**config.mk**
```make
export PLATFORM = ihp-sg13g2
export DESIGN_NAME = sdram_gap_timer
export DESIGN_NICKNAME = d
export VERILOG_FILES = /design/src/rtl/sdram_pkg.sv /design/src/rtl/sdram_gap_timer.sv
export SDC_FILE = /design/constraint.sdc
export NUM_CORES = 1
export LEC_CHECK = 0
export BUFFER_PORTS_ARGS = -buffer_cell sg13g2_buf_2
export CAP_MARGIN = 30
export CELL_PAD_IN_SITES_DETAIL_PLACEMENT = 1
export CELL_PAD_IN_SITES_GLOBAL_PLACEMENT = 1
export CORE_AREA = 18 18 81 84
export CTS_CLUSTER_DIAMETER = 120
export DETAILED_ROUTE_END_ITERATION = 12
export DIE_AREA = 0 0 99 102
export GPL_ROUTABILITY_DRIVEN = 0
export HOLD_SLACK_MARGIN = 0.02
export PLACE_DENSITY = 0.33
export SLEW_MARGIN = 30
export SYNTH_ARGS = -nofsm -noshare
export SYNTH_HDL_FRONTEND = slang
export SYNTH_SLANG_ARGS = --single-unit
```
**constraint.sdc**
```tcl
create_clock -name clk_i -period 0.8 [get_ports clk_i]
set_clock_uncertainty 0.1 [all_clocks]
set_input_delay 0.08 -clock clk_i [delete_from_list [all_inputs] [get_ports clk_i]]
set_output_delay 0.08 -clock clk_i [all_outputs]
set_load 0.01 [all_outputs]
```
**src/rtl/sdram_pkg.sv**
```systemverilog
// Shared SDRAM command encodings, error codes and init-checker state encoding.
// The controller init/refresh blocks use the same constants.
package sdram_pkg;

  // Command bus width and address width
  localparam int CMD_W     = 4;
  localparam int ADDR_W    = 13;
  localparam int PWR_CNT_W = 15;
  localparam int GAP_CNT_W = 4;

  // {cs_n, ras_n, cas_n, we_n} encodings
  localparam logic [CMD_W-1:0] CMD_NOP  = 4'b0111;
  localparam logic [CMD_W-1:0] CMD_PRE  = 4'b0010;
  localparam logic [CMD_W-1:0] CMD_AREF = 4'b0001;
  localparam logic [CMD_W-1:0] CMD_MSET = 4'b0000;

  // Violation codes; 0 and 7 are reserved
  localparam logic [2:0] ERR_NONE          = 3'd0;
  localparam logic [2:0] ERR_EARLY         = 3'd1;
  localparam logic [2:0] ERR_ORDER         = 3'd2;
  localparam logic [2:0] ERR_TIMING        = 3'd3;
  localparam logic [2:0] ERR_PRE_NOT_ALL   = 3'd4;
  localparam logic [2:0] ERR_MODE_MISMATCH = 3'd5;
  localparam logic [2:0] ERR_ILLEGAL       = 3'd6;

  typedef enum logic [2:0] {
    KIND_NOP,
    KIND_PRE,
    KIND_AREF,
    KIND_MSET,
    KIND_OTHER
  } cmd_kind_e;

  typedef enum logic [2:0] {
    ST_POWERUP,
    ST_WAIT_PRE,
    ST_WAIT_AREF,
    ST_GAP,
    ST_MRD,
    ST_READY,
    ST_ERROR
  } init_state_e;

  // Deselect (cs_n=1) is folded into NOP; any unlisted selected code is OTHER
  function automatic cmd_kind_e decodeCmd(input logic [CMD_W-1:0] code);
    cmd_kind_e kind;
    if (code[3] || code == CMD_NOP) begin
      kind = KIND_NOP;
    end else if (code == CMD_PRE) begin
      kind = KIND_PRE;
    end else if (code == CMD_AREF) begin
      kind = KIND_AREF;
    end else if (code == CMD_MSET) begin
      kind = KIND_MSET;
    end else begin
      kind = KIND_OTHER;
    end
    return kind;
  endfunction

endpackage

```
**src/rtl/sdram_gap_timer.sv**
```systemverilog
// Loadable down-counter with zero and last-cycle flags. Shared by the
// PRE/AREF spacing window and the mode-register settle window.
module sdram_gap_timer
  import sdram_pkg::*;
(
  input  logic                 clk_i,
  input  logic                 rst_i,
  input  logic                 load_i,
  input  logic [GAP_CNT_W-1:0] loadVal_i,
  output logic                 zero_o,
  output logic                 last_o
);

  logic [GAP_CNT_W-1:0] cnt_q;
  logic [GAP_CNT_W-1:0] cnt_d;

  // Load wins over counting; the counter parks at zero
  always_comb begin
    cnt_d = cnt_q;
    if (load_i) begin
      cnt_d = loadVal_i;
    end else if (cnt_q != '0) begin
      cnt_d = cnt_q - 1'b1;
    end
  end

  // Counter register with synchronous reset
  always_ff @(posedge clk_i) begin
    if (rst_i) begin
      cnt_q <= '0;
    end else begin
      cnt_q <= cnt_d;
    end
  end

  assign zero_o = (cnt_q == '0);
  assign last_o = (cnt_q == GAP_CNT_W'(1));

endmodule

```
### Word level (Yosys, flattened, before mapping)

Index checks and enable logic that the tools add are counted.

* output and inout port bits: 2
* logic and storage cells: 8
* register bits: 4
* bits of input ports: 7

* reduce and logical (&&, ||, !) cells: 3
* $add $sub $neg: 1
* multiplexer cells: 2
* eq/ne operators: 1

Operators with widths (number)
* two-way mux 4 bit: 2
* == test 4 x 1 -> 1 bit (second input constant): 1
* logical NOT 4 bit: 1
* nonzero test 4 bit: 1
* subtractor 4 x 1 -> 4 bit (second input constant): 1
* nonzero test 2 bit: 1

### Longest topological paths before layout

Gate-level depths: netlist (run 1).

* word-level depth: 3
* depth in mapped cells: 4
* gate-level depth less buffers: 3

### Worst setup path after synthesis (run 1)

No wires, ideal clock.

* kind: reg2reg
* from: register cnt_q[1]
* to: register cnt_q[2]
* arrival time: 0.584 ns
* cell stages (with the launch flop): 4
* path slack: -0.007 ns
* required time: 0.578 ns
* setup time: 0.122 ns
* clock period less this slack: 0.807 ns
* path through: dfrbpq_1 -> nor4_2 -> a21o_2 -> a21oi_1

* cells in the longest elaborated chain, start to end: 3

RTL lines
* from (decl): RTL line sdram_gap_timer.sv:14 `logic [GAP_CNT_W-1:0] cnt_q;`
* from (signal assigned): RTL line sdram_gap_timer.sv:32 `cnt_q <= cnt_d;`
* subtractor 4 x 1 -> 4 bit: RTL line sdram_gap_timer.sv:23 `cnt_d = cnt_q - 1'b1;`
* two-way mux 4 bit: RTL line sdram_gap_timer.sv:22 `end else if (cnt_q != '0) begin`
* two-way mux 4 bit: RTL line sdram_gap_timer.sv:20 `if (load_i) begin`

Several ways; a longest one is shown, not always the timed one. The select of a mux whose other input is x is not followed.
A chain may end at the register's enable or synchronous reset.

### Final worst setup path (run 1)

* from: register cnt_q[3]
* to: output port last_o

* cells in the longest elaborated chain, start to end: 1

RTL lines
* == test 4 x 1 -> 1 bit: RTL line sdram_gap_timer.sv:37 `assign last_o = (cnt_q == GAP_CNT_W'(1));`
* to (decl): RTL line sdram_gap_timer.sv:11 `output logic last_o`

No other way between the ends.

==> impl_results.md, run 1 <==
* CTS tree: done
* Vias after detailed routing at 225
* Final Slew Violations at 0
* Worst setup margin at -26.03 ps
* Worst-Margin Slew at 146.6 ps
* # Taps at 0
* Die footprint at 10,100 µm²
* DRC Markers at 0
* Vias/cell at 4.787
* LEAKAGE at 208.6 nW
* Worst-path cell chain: buf_2 -> nor4_2 -> buf_2
* Max cap viols at 0
* Syn_area_per_cell at 15.84 µm²
* DRT iter0 DRCs at 3
* Maximum vdd drop at 0.003270 V
* Routed len/inst at 20.00 µm
* Post-Layout Cell Count at 47
* Gr ovfl total at 0
* CTS clock-pin slew for the worst setup and hold paths at 30 ps
* Hold violation total from the final report at 0
* Setup-failing EPs final at 2
* Final Instance Area at 633.2 µm²
* Largest Register: cnt_q
* TritonCTS Buffers at 3
* Core area at 4010 µm²
* Area grow syn2layout at 53.74%
* Die width at 99 µm
* H-tree depth at 1
* Clk buf depth at 2
* Pwr/cell area at 833.1 nW/µm²
* Failing checks: negative setup slack
* # port buffers at 8
* Share of layout cells above drive strength 1 at 46.81%
* ANT cells at 0
* Synthesized flop and latch total at 4
* Worst slew margin at 94.15%
* # rows at 17
* Minimum clock period at 826.0 ps
* # IOs at 9
* Vias in the first global route at 272
* Top flop regs: cnt_q (4)
* DP Cell Count at 41
* Initial antenna violation count at 0
* Setup TNS at -46.10 ps
* Setup CP Type: reg2out
* Final #Nets at 56
* Detailed placer's ending HPWL at 778.9 µm
* Initial Util at 10.27%
* Final Hold Slack at 45.79 ps
* Hold crit path type: in2reg
* Buf+Inv Stages, Crit Path at 2
* Top cells by area, synth: dfrbpq_1, nor2_1, nor4_2
* Crit Path Max Fanout at 2
* Synth area leader: dfrbpq_1
* Fin crit share at 103.3%
* Clock Tree Root: buf_2
* CP Capture Type: output port
* Max-fanout violation count at 0
* Largest net degree at the start of global routing at 8
* Mapped Cells at 26
* CP delay by family, top: flip-flops
* Post-DP Area at 533.4 µm²
* Max FFs per register at 4
* Critical Path AT at 650 ps
* Syn Std Cell Area at 411.9 µm²
* First-pass GRT wire length at 1512 µm
* Yosys cell types at 16
* ANT nets after route at 0
* CP max stage cell: dfrbpq_2
* Critical Path Source Type: register
* Worst EP required at 620 ps
* Die Span Y at 102 µm
* Critical path's most frequent cell: buf_2
* Ys Warns at 1
* Crit-path max cell delay at 190 ps
* Seq/Total Area, Yosys at 47.58%
* Num Clock Sinks at 4
* Status: finished, violations left
* Fmax at 1211 MHz
* Total GRT Usage at 1.502%
* Drt pass-1 iters at 2
* Clk Latency, worst-skew pair at 140 ps
* Unrepaired setup endpoints after global routing: yes
* Area share of the largest cell type after synthesis at 47.58%
* WL final at 940 µm
cell families (layout without fill, tap and decap cells):
group	after synthesis	count (layout)	share of synthesized area, %
XOR/XNOR	1	1	3.525
other	1	4	1.762
AO/OA/AOI/OAI	7	7	18.05
buffers and inverters	3	21	4.846
AND/OR/NAND/NOR	10	10	24.23
flip-flops	4	4	47.58
path summary, 6_finish.rpt:
path         depth (start not counted)         start  slack, ps       end
min reg2reg                          4      cnt_q[3]        370  cnt_q[3]
min                                  3  loadVal_i[3]         50  cnt_q[3]
max reg2reg                          4      cnt_q[0]          0  cnt_q[1]
max                                  3      cnt_q[3]        -30    last_o
cell usage in the layout (no fill, tap or decap):
cell	Yosys	layout
buf_2	1	12
buf_1	0	5
dfrbpq_2	0	4
tiehi	1	4
nor4_2	1	2
inv_1	2	2
nor2_1	3	2
nand2_1	2	2
o21ai_1	2	2
dlygate4sd3_1	0	2
or3_1	1	1
nor2b_1	2	1
a22oi_1	1	1
a21o_2	1	1
a21oi_1	2	1
nor2_2	0	1
a21o_1	1	1
a21oi_2	0	1
xor2_1	1	1
nor2b_2	0	1
through the flow:
| stage | utilization [%] | total power, mW | worst slack [ps] |
|---|---|---|---|
| after floorplan | - | 0.3501 | 8.374 |
| after global placement | 13.30 | 0.3930 | -15.74 |
| after detailed placement | 13.30 | 0.3892 | 9.421 |
| after CTS | 15.11 | 0.5268 | -48.04 |
| after global routing | 15.79 | 0.5640 | -75.51 |
| final | 15.79 | 0.5275 | -26.03 |
cell type report:
class | count | area [µm²]
clock buffers | 3 | 27.22
inverters | 2 | 10.89
flip-flops and latches | 4 | 203.2
tie cells | 4 | 29.03
repair buffers | 16 | 150.6
multi-input cells | 18 | 212.3
fillers | 321 | 3377
what timing repair did:
| action | 4_1_cts | 5_1_grt |
|---|---|---|
| setup endpoints to repair | 3 | 5 |
| setup buffers | 0 | 2 |
| hold buffers | 2 | 0 |
| gates resized for setup | 6 | 3 |
| hold endpoints to repair | 2 | 0 |
| pin swaps | 2 | 3 |
cell usage after synthesis:
master and instances:
a21o_1 1, nor2b_1 2, nor4_2 1, buf_2 1, a21o_2 1, o21ai_1 2, nand2_1 2, xor2_1 1
dfrbpq_1 4, nor2_1 3, inv_1 2, tiehi 1, a22oi_1 1, a21oi_1 2, or3_1 1, nor4_1 1
worst min-delay path: stages:
cell	delay, ps
buf_2	60
a22oi_1	80
nor2_1	40
routing by layer:
layer / routed length, µm / vias to the layer above / track usage (%)
Metal1: - / 131 / -
Metal2: 402 / 94 / 3.009
Metal3: 537 / 0 / 2.973
Metal4: 0 / 0 / 0
Metal5: 0 / - / 0
power by group:
| group | internal, mW | switching (mW) |
|---|---|---|
| Combinational | 0.0554 | 0.0427 |
| Clock | 0.0730 | 0.0485 |
| Sequential | 0.296 | 0.0118 |
| Total | 0.424 | 0.103 |
(Power assumes the default switching activity.)
==> run 2, diff against run 1 <==
Settings changed: REMOVE_ABC_BUFFERS from default to 1.
==> impl_results.md, run 2 (synthesis gave the netlist of run 1 again) <==
* Status: finished, violations left
* Failing checks: negative setup slack
* Area grow syn2layout at 60.35%
* Setup-failing EPs final at 5
* Largest net degree at the start of global routing at 8
* Drt pass-1 iters at 3
* Critical Path AT at 680 ps
* Pwr/cell area at 819.6 nW/µm²
* Die width at 99 µm
* Largest Register: cnt_q
* Core area at 4010 µm²
* Initial Util at 10.27%
* Fin crit share at 107.0%
* Max cap viols at 0
* TritonCTS Buffers at 3
* Commonest non-fill, non-tap cell in the layout: buf_2
* Hold crit path type: in2reg
* Maximum vdd drop at 0.002899 V
* Die Span Y at 102 µm
* ANT nets after route at 0
* Routed len/inst at 20.29 µm
* Max-fanout violation count at 0
* Num Clock Sinks at 4
* CP Capture Type: output port
* Final #Nets at 61
* Die footprint at 10,100 µm²
* Top flop regs: cnt_q (4)
* Setup CP Type: reg2out
* ANT cells at 0
* Clock Tree Root: buf_2
* DRC Markers at 0
* Share of layout cells above drive strength 1 at 38.46%
* # Taps at 0
* Worst slew margin at 95.19%
* CTS clock-pin slew for the worst setup and hold paths at 30 ps
* Crit Path Max Fanout at 4
* # IOs at 9
* Vias after detailed routing at 245
* Final Instance Area at 660.4 µm²
* Minimum clock period at 855.8 ps
* Most frequent cells in the layout: buf_2, buf_1, dfrbpq_2, tiehi
* # rows at 17
* Worst setup margin at -55.79 ps
* Worst EP required at 620 ps
* Vias/cell at 4.712
* Critical Path Source Type: register
* Fmax at 1169 MHz
* Clk Latency, worst-skew pair at 140 ps
* Vias in the first global route at 290
* DRT iter0 DRCs at 12
* Hold violation total from the final report at 0
* Initial antenna violation count at 0
* WL final at 1055 µm
* Max FFs per register at 4
* Worst-Margin Slew at 120.6 ps
* Unrepaired setup endpoints after global routing: yes
* LEAKAGE at 204.6 nW
* CTS tree: done
* Total GRT Usage at 1.710%
* Clk buf depth at 2
* Post-DP Area at 526.2 µm²
* H-tree depth at 1
* Gr ovfl total at 0
* First-pass GRT wire length at 1785 µm
* Final Slew Violations at 0
* # port buffers at 8
* Tot Pwr at 541.3 µW
[run 2: timing repair]
action                     in CTS  in global routing
setup endpoints to repair       4                  5
resized for setup               6                  1
hold buffers                    2                  0
gates cloned                    0                  0
pin swaps                       4                  4
setup buffers                   6                  1
hold endpoints to repair        2                  0
[run 2: worst max-delay path: stages (launching register included)]
cell	delay [ps]
dfrbpq_2	200
nor4_2	150
buf_1	100
buf_2	80
[run 2: per-stage QoR]
stage,setup TNS (ps),worst slack (ps),utilization (%),instances,hold slack (ps)
floorplan,-13.82,-6.244,-,28,35.85
detailed placement,-4.127,-4.127,13.12,40,115.6
finish,-168.7,-55.79,16.47,52,43.86
global placement,-45.39,-26.34,13.12,40,120.5
CTS,-126.3,-54.23,16.24,51,38.40
global route,-484.4,-122.9,16.47,52,44.89
[run 2: final timing paths]
check        cells after the start     start  slack (ps)        to
max reg2reg                      4  cnt_q[1]         -40  cnt_q[2]
max                              3  cnt_q[2]         -60    zero_o
min                              3     rst_i          40  cnt_q[0]
min reg2reg                      3  cnt_q[2]         340  cnt_q[2]
[run 2: metal layers]
metal | wire length (µm) | track usage [%] | vias to the layer above
Metal1 | - | - | 139
Metal2 | 467 | 3.526 | 106
Metal3 | 588 | 3.307 | 0
Metal4 | 0 | 0 | 0
Metal5 | 0 | 0 | -
[run 2: power breakdown]
group,internal [mW],total (mW),switching [mW]
clock,0.0731,0.125,0.0513
combinational,0.0623,0.109,0.0468
sequential,0.296,0.308,0.0119
[run 2: cell type report]
cell class,instances,area [µm²]
Fill cell,326,3349
Inverter,2,10.89
Timing Repair Buffer,21,186.9
Multi-Input combinational cell,18,203.2
Clock buffer,3,27.22
Sequential cell,4,203.2
Tie cell,4,29.03
==> run 3, diff against run 2 <==
Settings changed: CELL_PAD_IN_SITES_DETAIL_PLACEMENT 1 to 2, CELL_PAD_IN_SITES_GLOBAL_PLACEMENT 1 to 2, PLACE_DENSITY 0.33 to 0.38.
==> impl_results.md, run 3 (synthesis gave the netlist of run 1 again) <==
* Routed len/inst at 21.12 µm
* Final Slew Violations at 0
* Pwr/cell area at 816.6 nW/µm²
* TritonCTS Buffers at 3
* Fin crit share at 106.4%
* Critical Path Source Type: register
* Die width at 99 µm
* Status: finished, violations left
* Vias in the first global route at 271
* Max-fanout violation count at 0
* Fmax at 1175 MHz
* Minimum clock period at 851.3 ps
* Maximum vdd drop at 0.003350 V
* Max FFs per register at 4
* Num Clock Sinks at 4
* Most frequent cells in the layout: buf_2, buf_1, tiehi
* Clk buf depth at 2
* Tot Pwr at 549.7 µW
* ANT cells at 0
* Setup-failing EPs final at 5
* Core Util, Final at 16.79%
* Top flop regs: cnt_q (4)
* # Taps at 0
* Final #Nets at 60
* First-pass GRT wire length at 1620 µm
* Gr ovfl total at 0
* Crit-path max cell delay at 200 ps
* Final Instance Area at 673.1 µm²
* Failing checks: negative setup slack
* # port buffers at 8
* Hold violation total from the final report at 0
* Drt pass-1 iters at 2
* Vias/cell at 4.686
* Buf+Inv Stages, Crit Path at 2
* Area grow syn2layout at 63.44%
* Worst EP required at 620 ps
* Die Span Y at 102 µm
* CP max stage cell: dfrbpq_2
* Share of layout cells above drive strength 1 at 41.18%
* Worst slew margin at 95.53%
* Initial antenna violation count at 0
* Largest net degree at the start of global routing at 9
* CTS clock-pin slew for the worst setup and hold paths at 30 ps
* DRC Markers at 0
* CTS tree: done
* Total GRT Usage at 1.554%
* Worst setup margin at -51.31 ps
* ANT nets after route at 0
* Post-DP Area at 526.2 µm²
* # rows at 17
* Critical Path AT at 670 ps
* LEAKAGE at 208.7 nW
* Worst-Margin Slew at 112.0 ps
* CP Capture Type: output port
* Register area at 201.4 µm²
* Largest Register: cnt_q
* Unrepaired setup endpoints after global routing: yes
* Clk Latency, worst-skew pair at 140 ps
* Worst-path cell chain: buf_2 -> nor4_2 -> buf_2
* Critical path's most frequent cell: buf_2
* Die footprint at 10,100 µm²
* Hold crit path type: in2reg
* Setup CP Type: reg2out
* DRT iter0 DRCs at 16
* CP delay by family, top: flip-flops
* R2R Setup Slk at -40 ps
* Core area at 4010 µm²
* WL final at 1077 µm
* Initial Util at 10.27%
* Vias after detailed routing at 239
* Fillers at 315
* H-tree depth at 1
* # IOs at 9
* Crit Path Max Fanout at 5
* Clock Tree Root: buf_2
* Max cap viols at 0
* Commonest non-fill, non-tap cell in the layout: buf_2
* Area of the multi-input gates at 208.7 µm²
run 3: cell count changes in the layout (fill, tap and decap cells not counted), sizes merged:
cell,before,now
buf,22,21
run 3: what timing repair did:
item | in CTS | in global routing
setup buffers | 2 | 4
hold buffers | 2 | 0
endpoints found under the setup margin | 4 | 5
hold endpoints to repair | 2 | 0
gates resized for setup | 5 | 4
pin swaps | 4 | 2
run 3: path summary, 6_finish.rpt:
| check | start | cells after the start | end |
|---|---|---|---|
| worst min-delay path | rst_i | 3 | cnt_q[2] |
| worst max-delay path | cnt_q[1] | 3 | last_o |
| worst max register to register | cnt_q[1] | 4 | cnt_q[2] |
| worst min register to register | cnt_q[3] | 3 | cnt_q[3] |
run 3: per-layer routing:
metal	GRT usage, %	routed length [µm]
Metal4	0	0
Metal5	0	0
Metal3	3.233	583
Metal2	2.915	494
run 3: power breakdown:
part | total, mW | switching [mW] | internal [mW]
logic | 0.117 | 0.0473 | 0.0698
clock network | 0.125 | 0.0517 | 0.0731
registers | 0.308 | 0.0128 | 0.295
run 3: through the flow:
| stage | TNS [ps] | std cells | hold slack [ps] | worst slack (ps) |
|---|---|---|---|---|
| floorplan | -13.82 | 28 | 35.85 | -6.244 |
| global placement | 0 | 40 | 123.2 | 0.2668 |
| detailed placement | -4.614 | 40 | 118.2 | -4.614 |
| CTS | -185.5 | 47 | 41.06 | -59.13 |
| global route | -471.0 | 51 | 40.61 | -112.2 |
| finish | -168.9 | 51 | 47.37 | -51.31 |
run 3: worst register-to-register path, stage delays in order (launching register included):
cell and delay (ps):
dfrbpq_2 200, buf_1 80, or3_1 160, a21o_1 120, a21oi_2 60
run 3: area by class of cell:
type	count	area share, %
clock buffer	3	4.043
inverter	2	1.617
multi-input combinational	18	31.00
sequential	4	29.92
tie	4	4.313
timing repair buffer	20	29.11
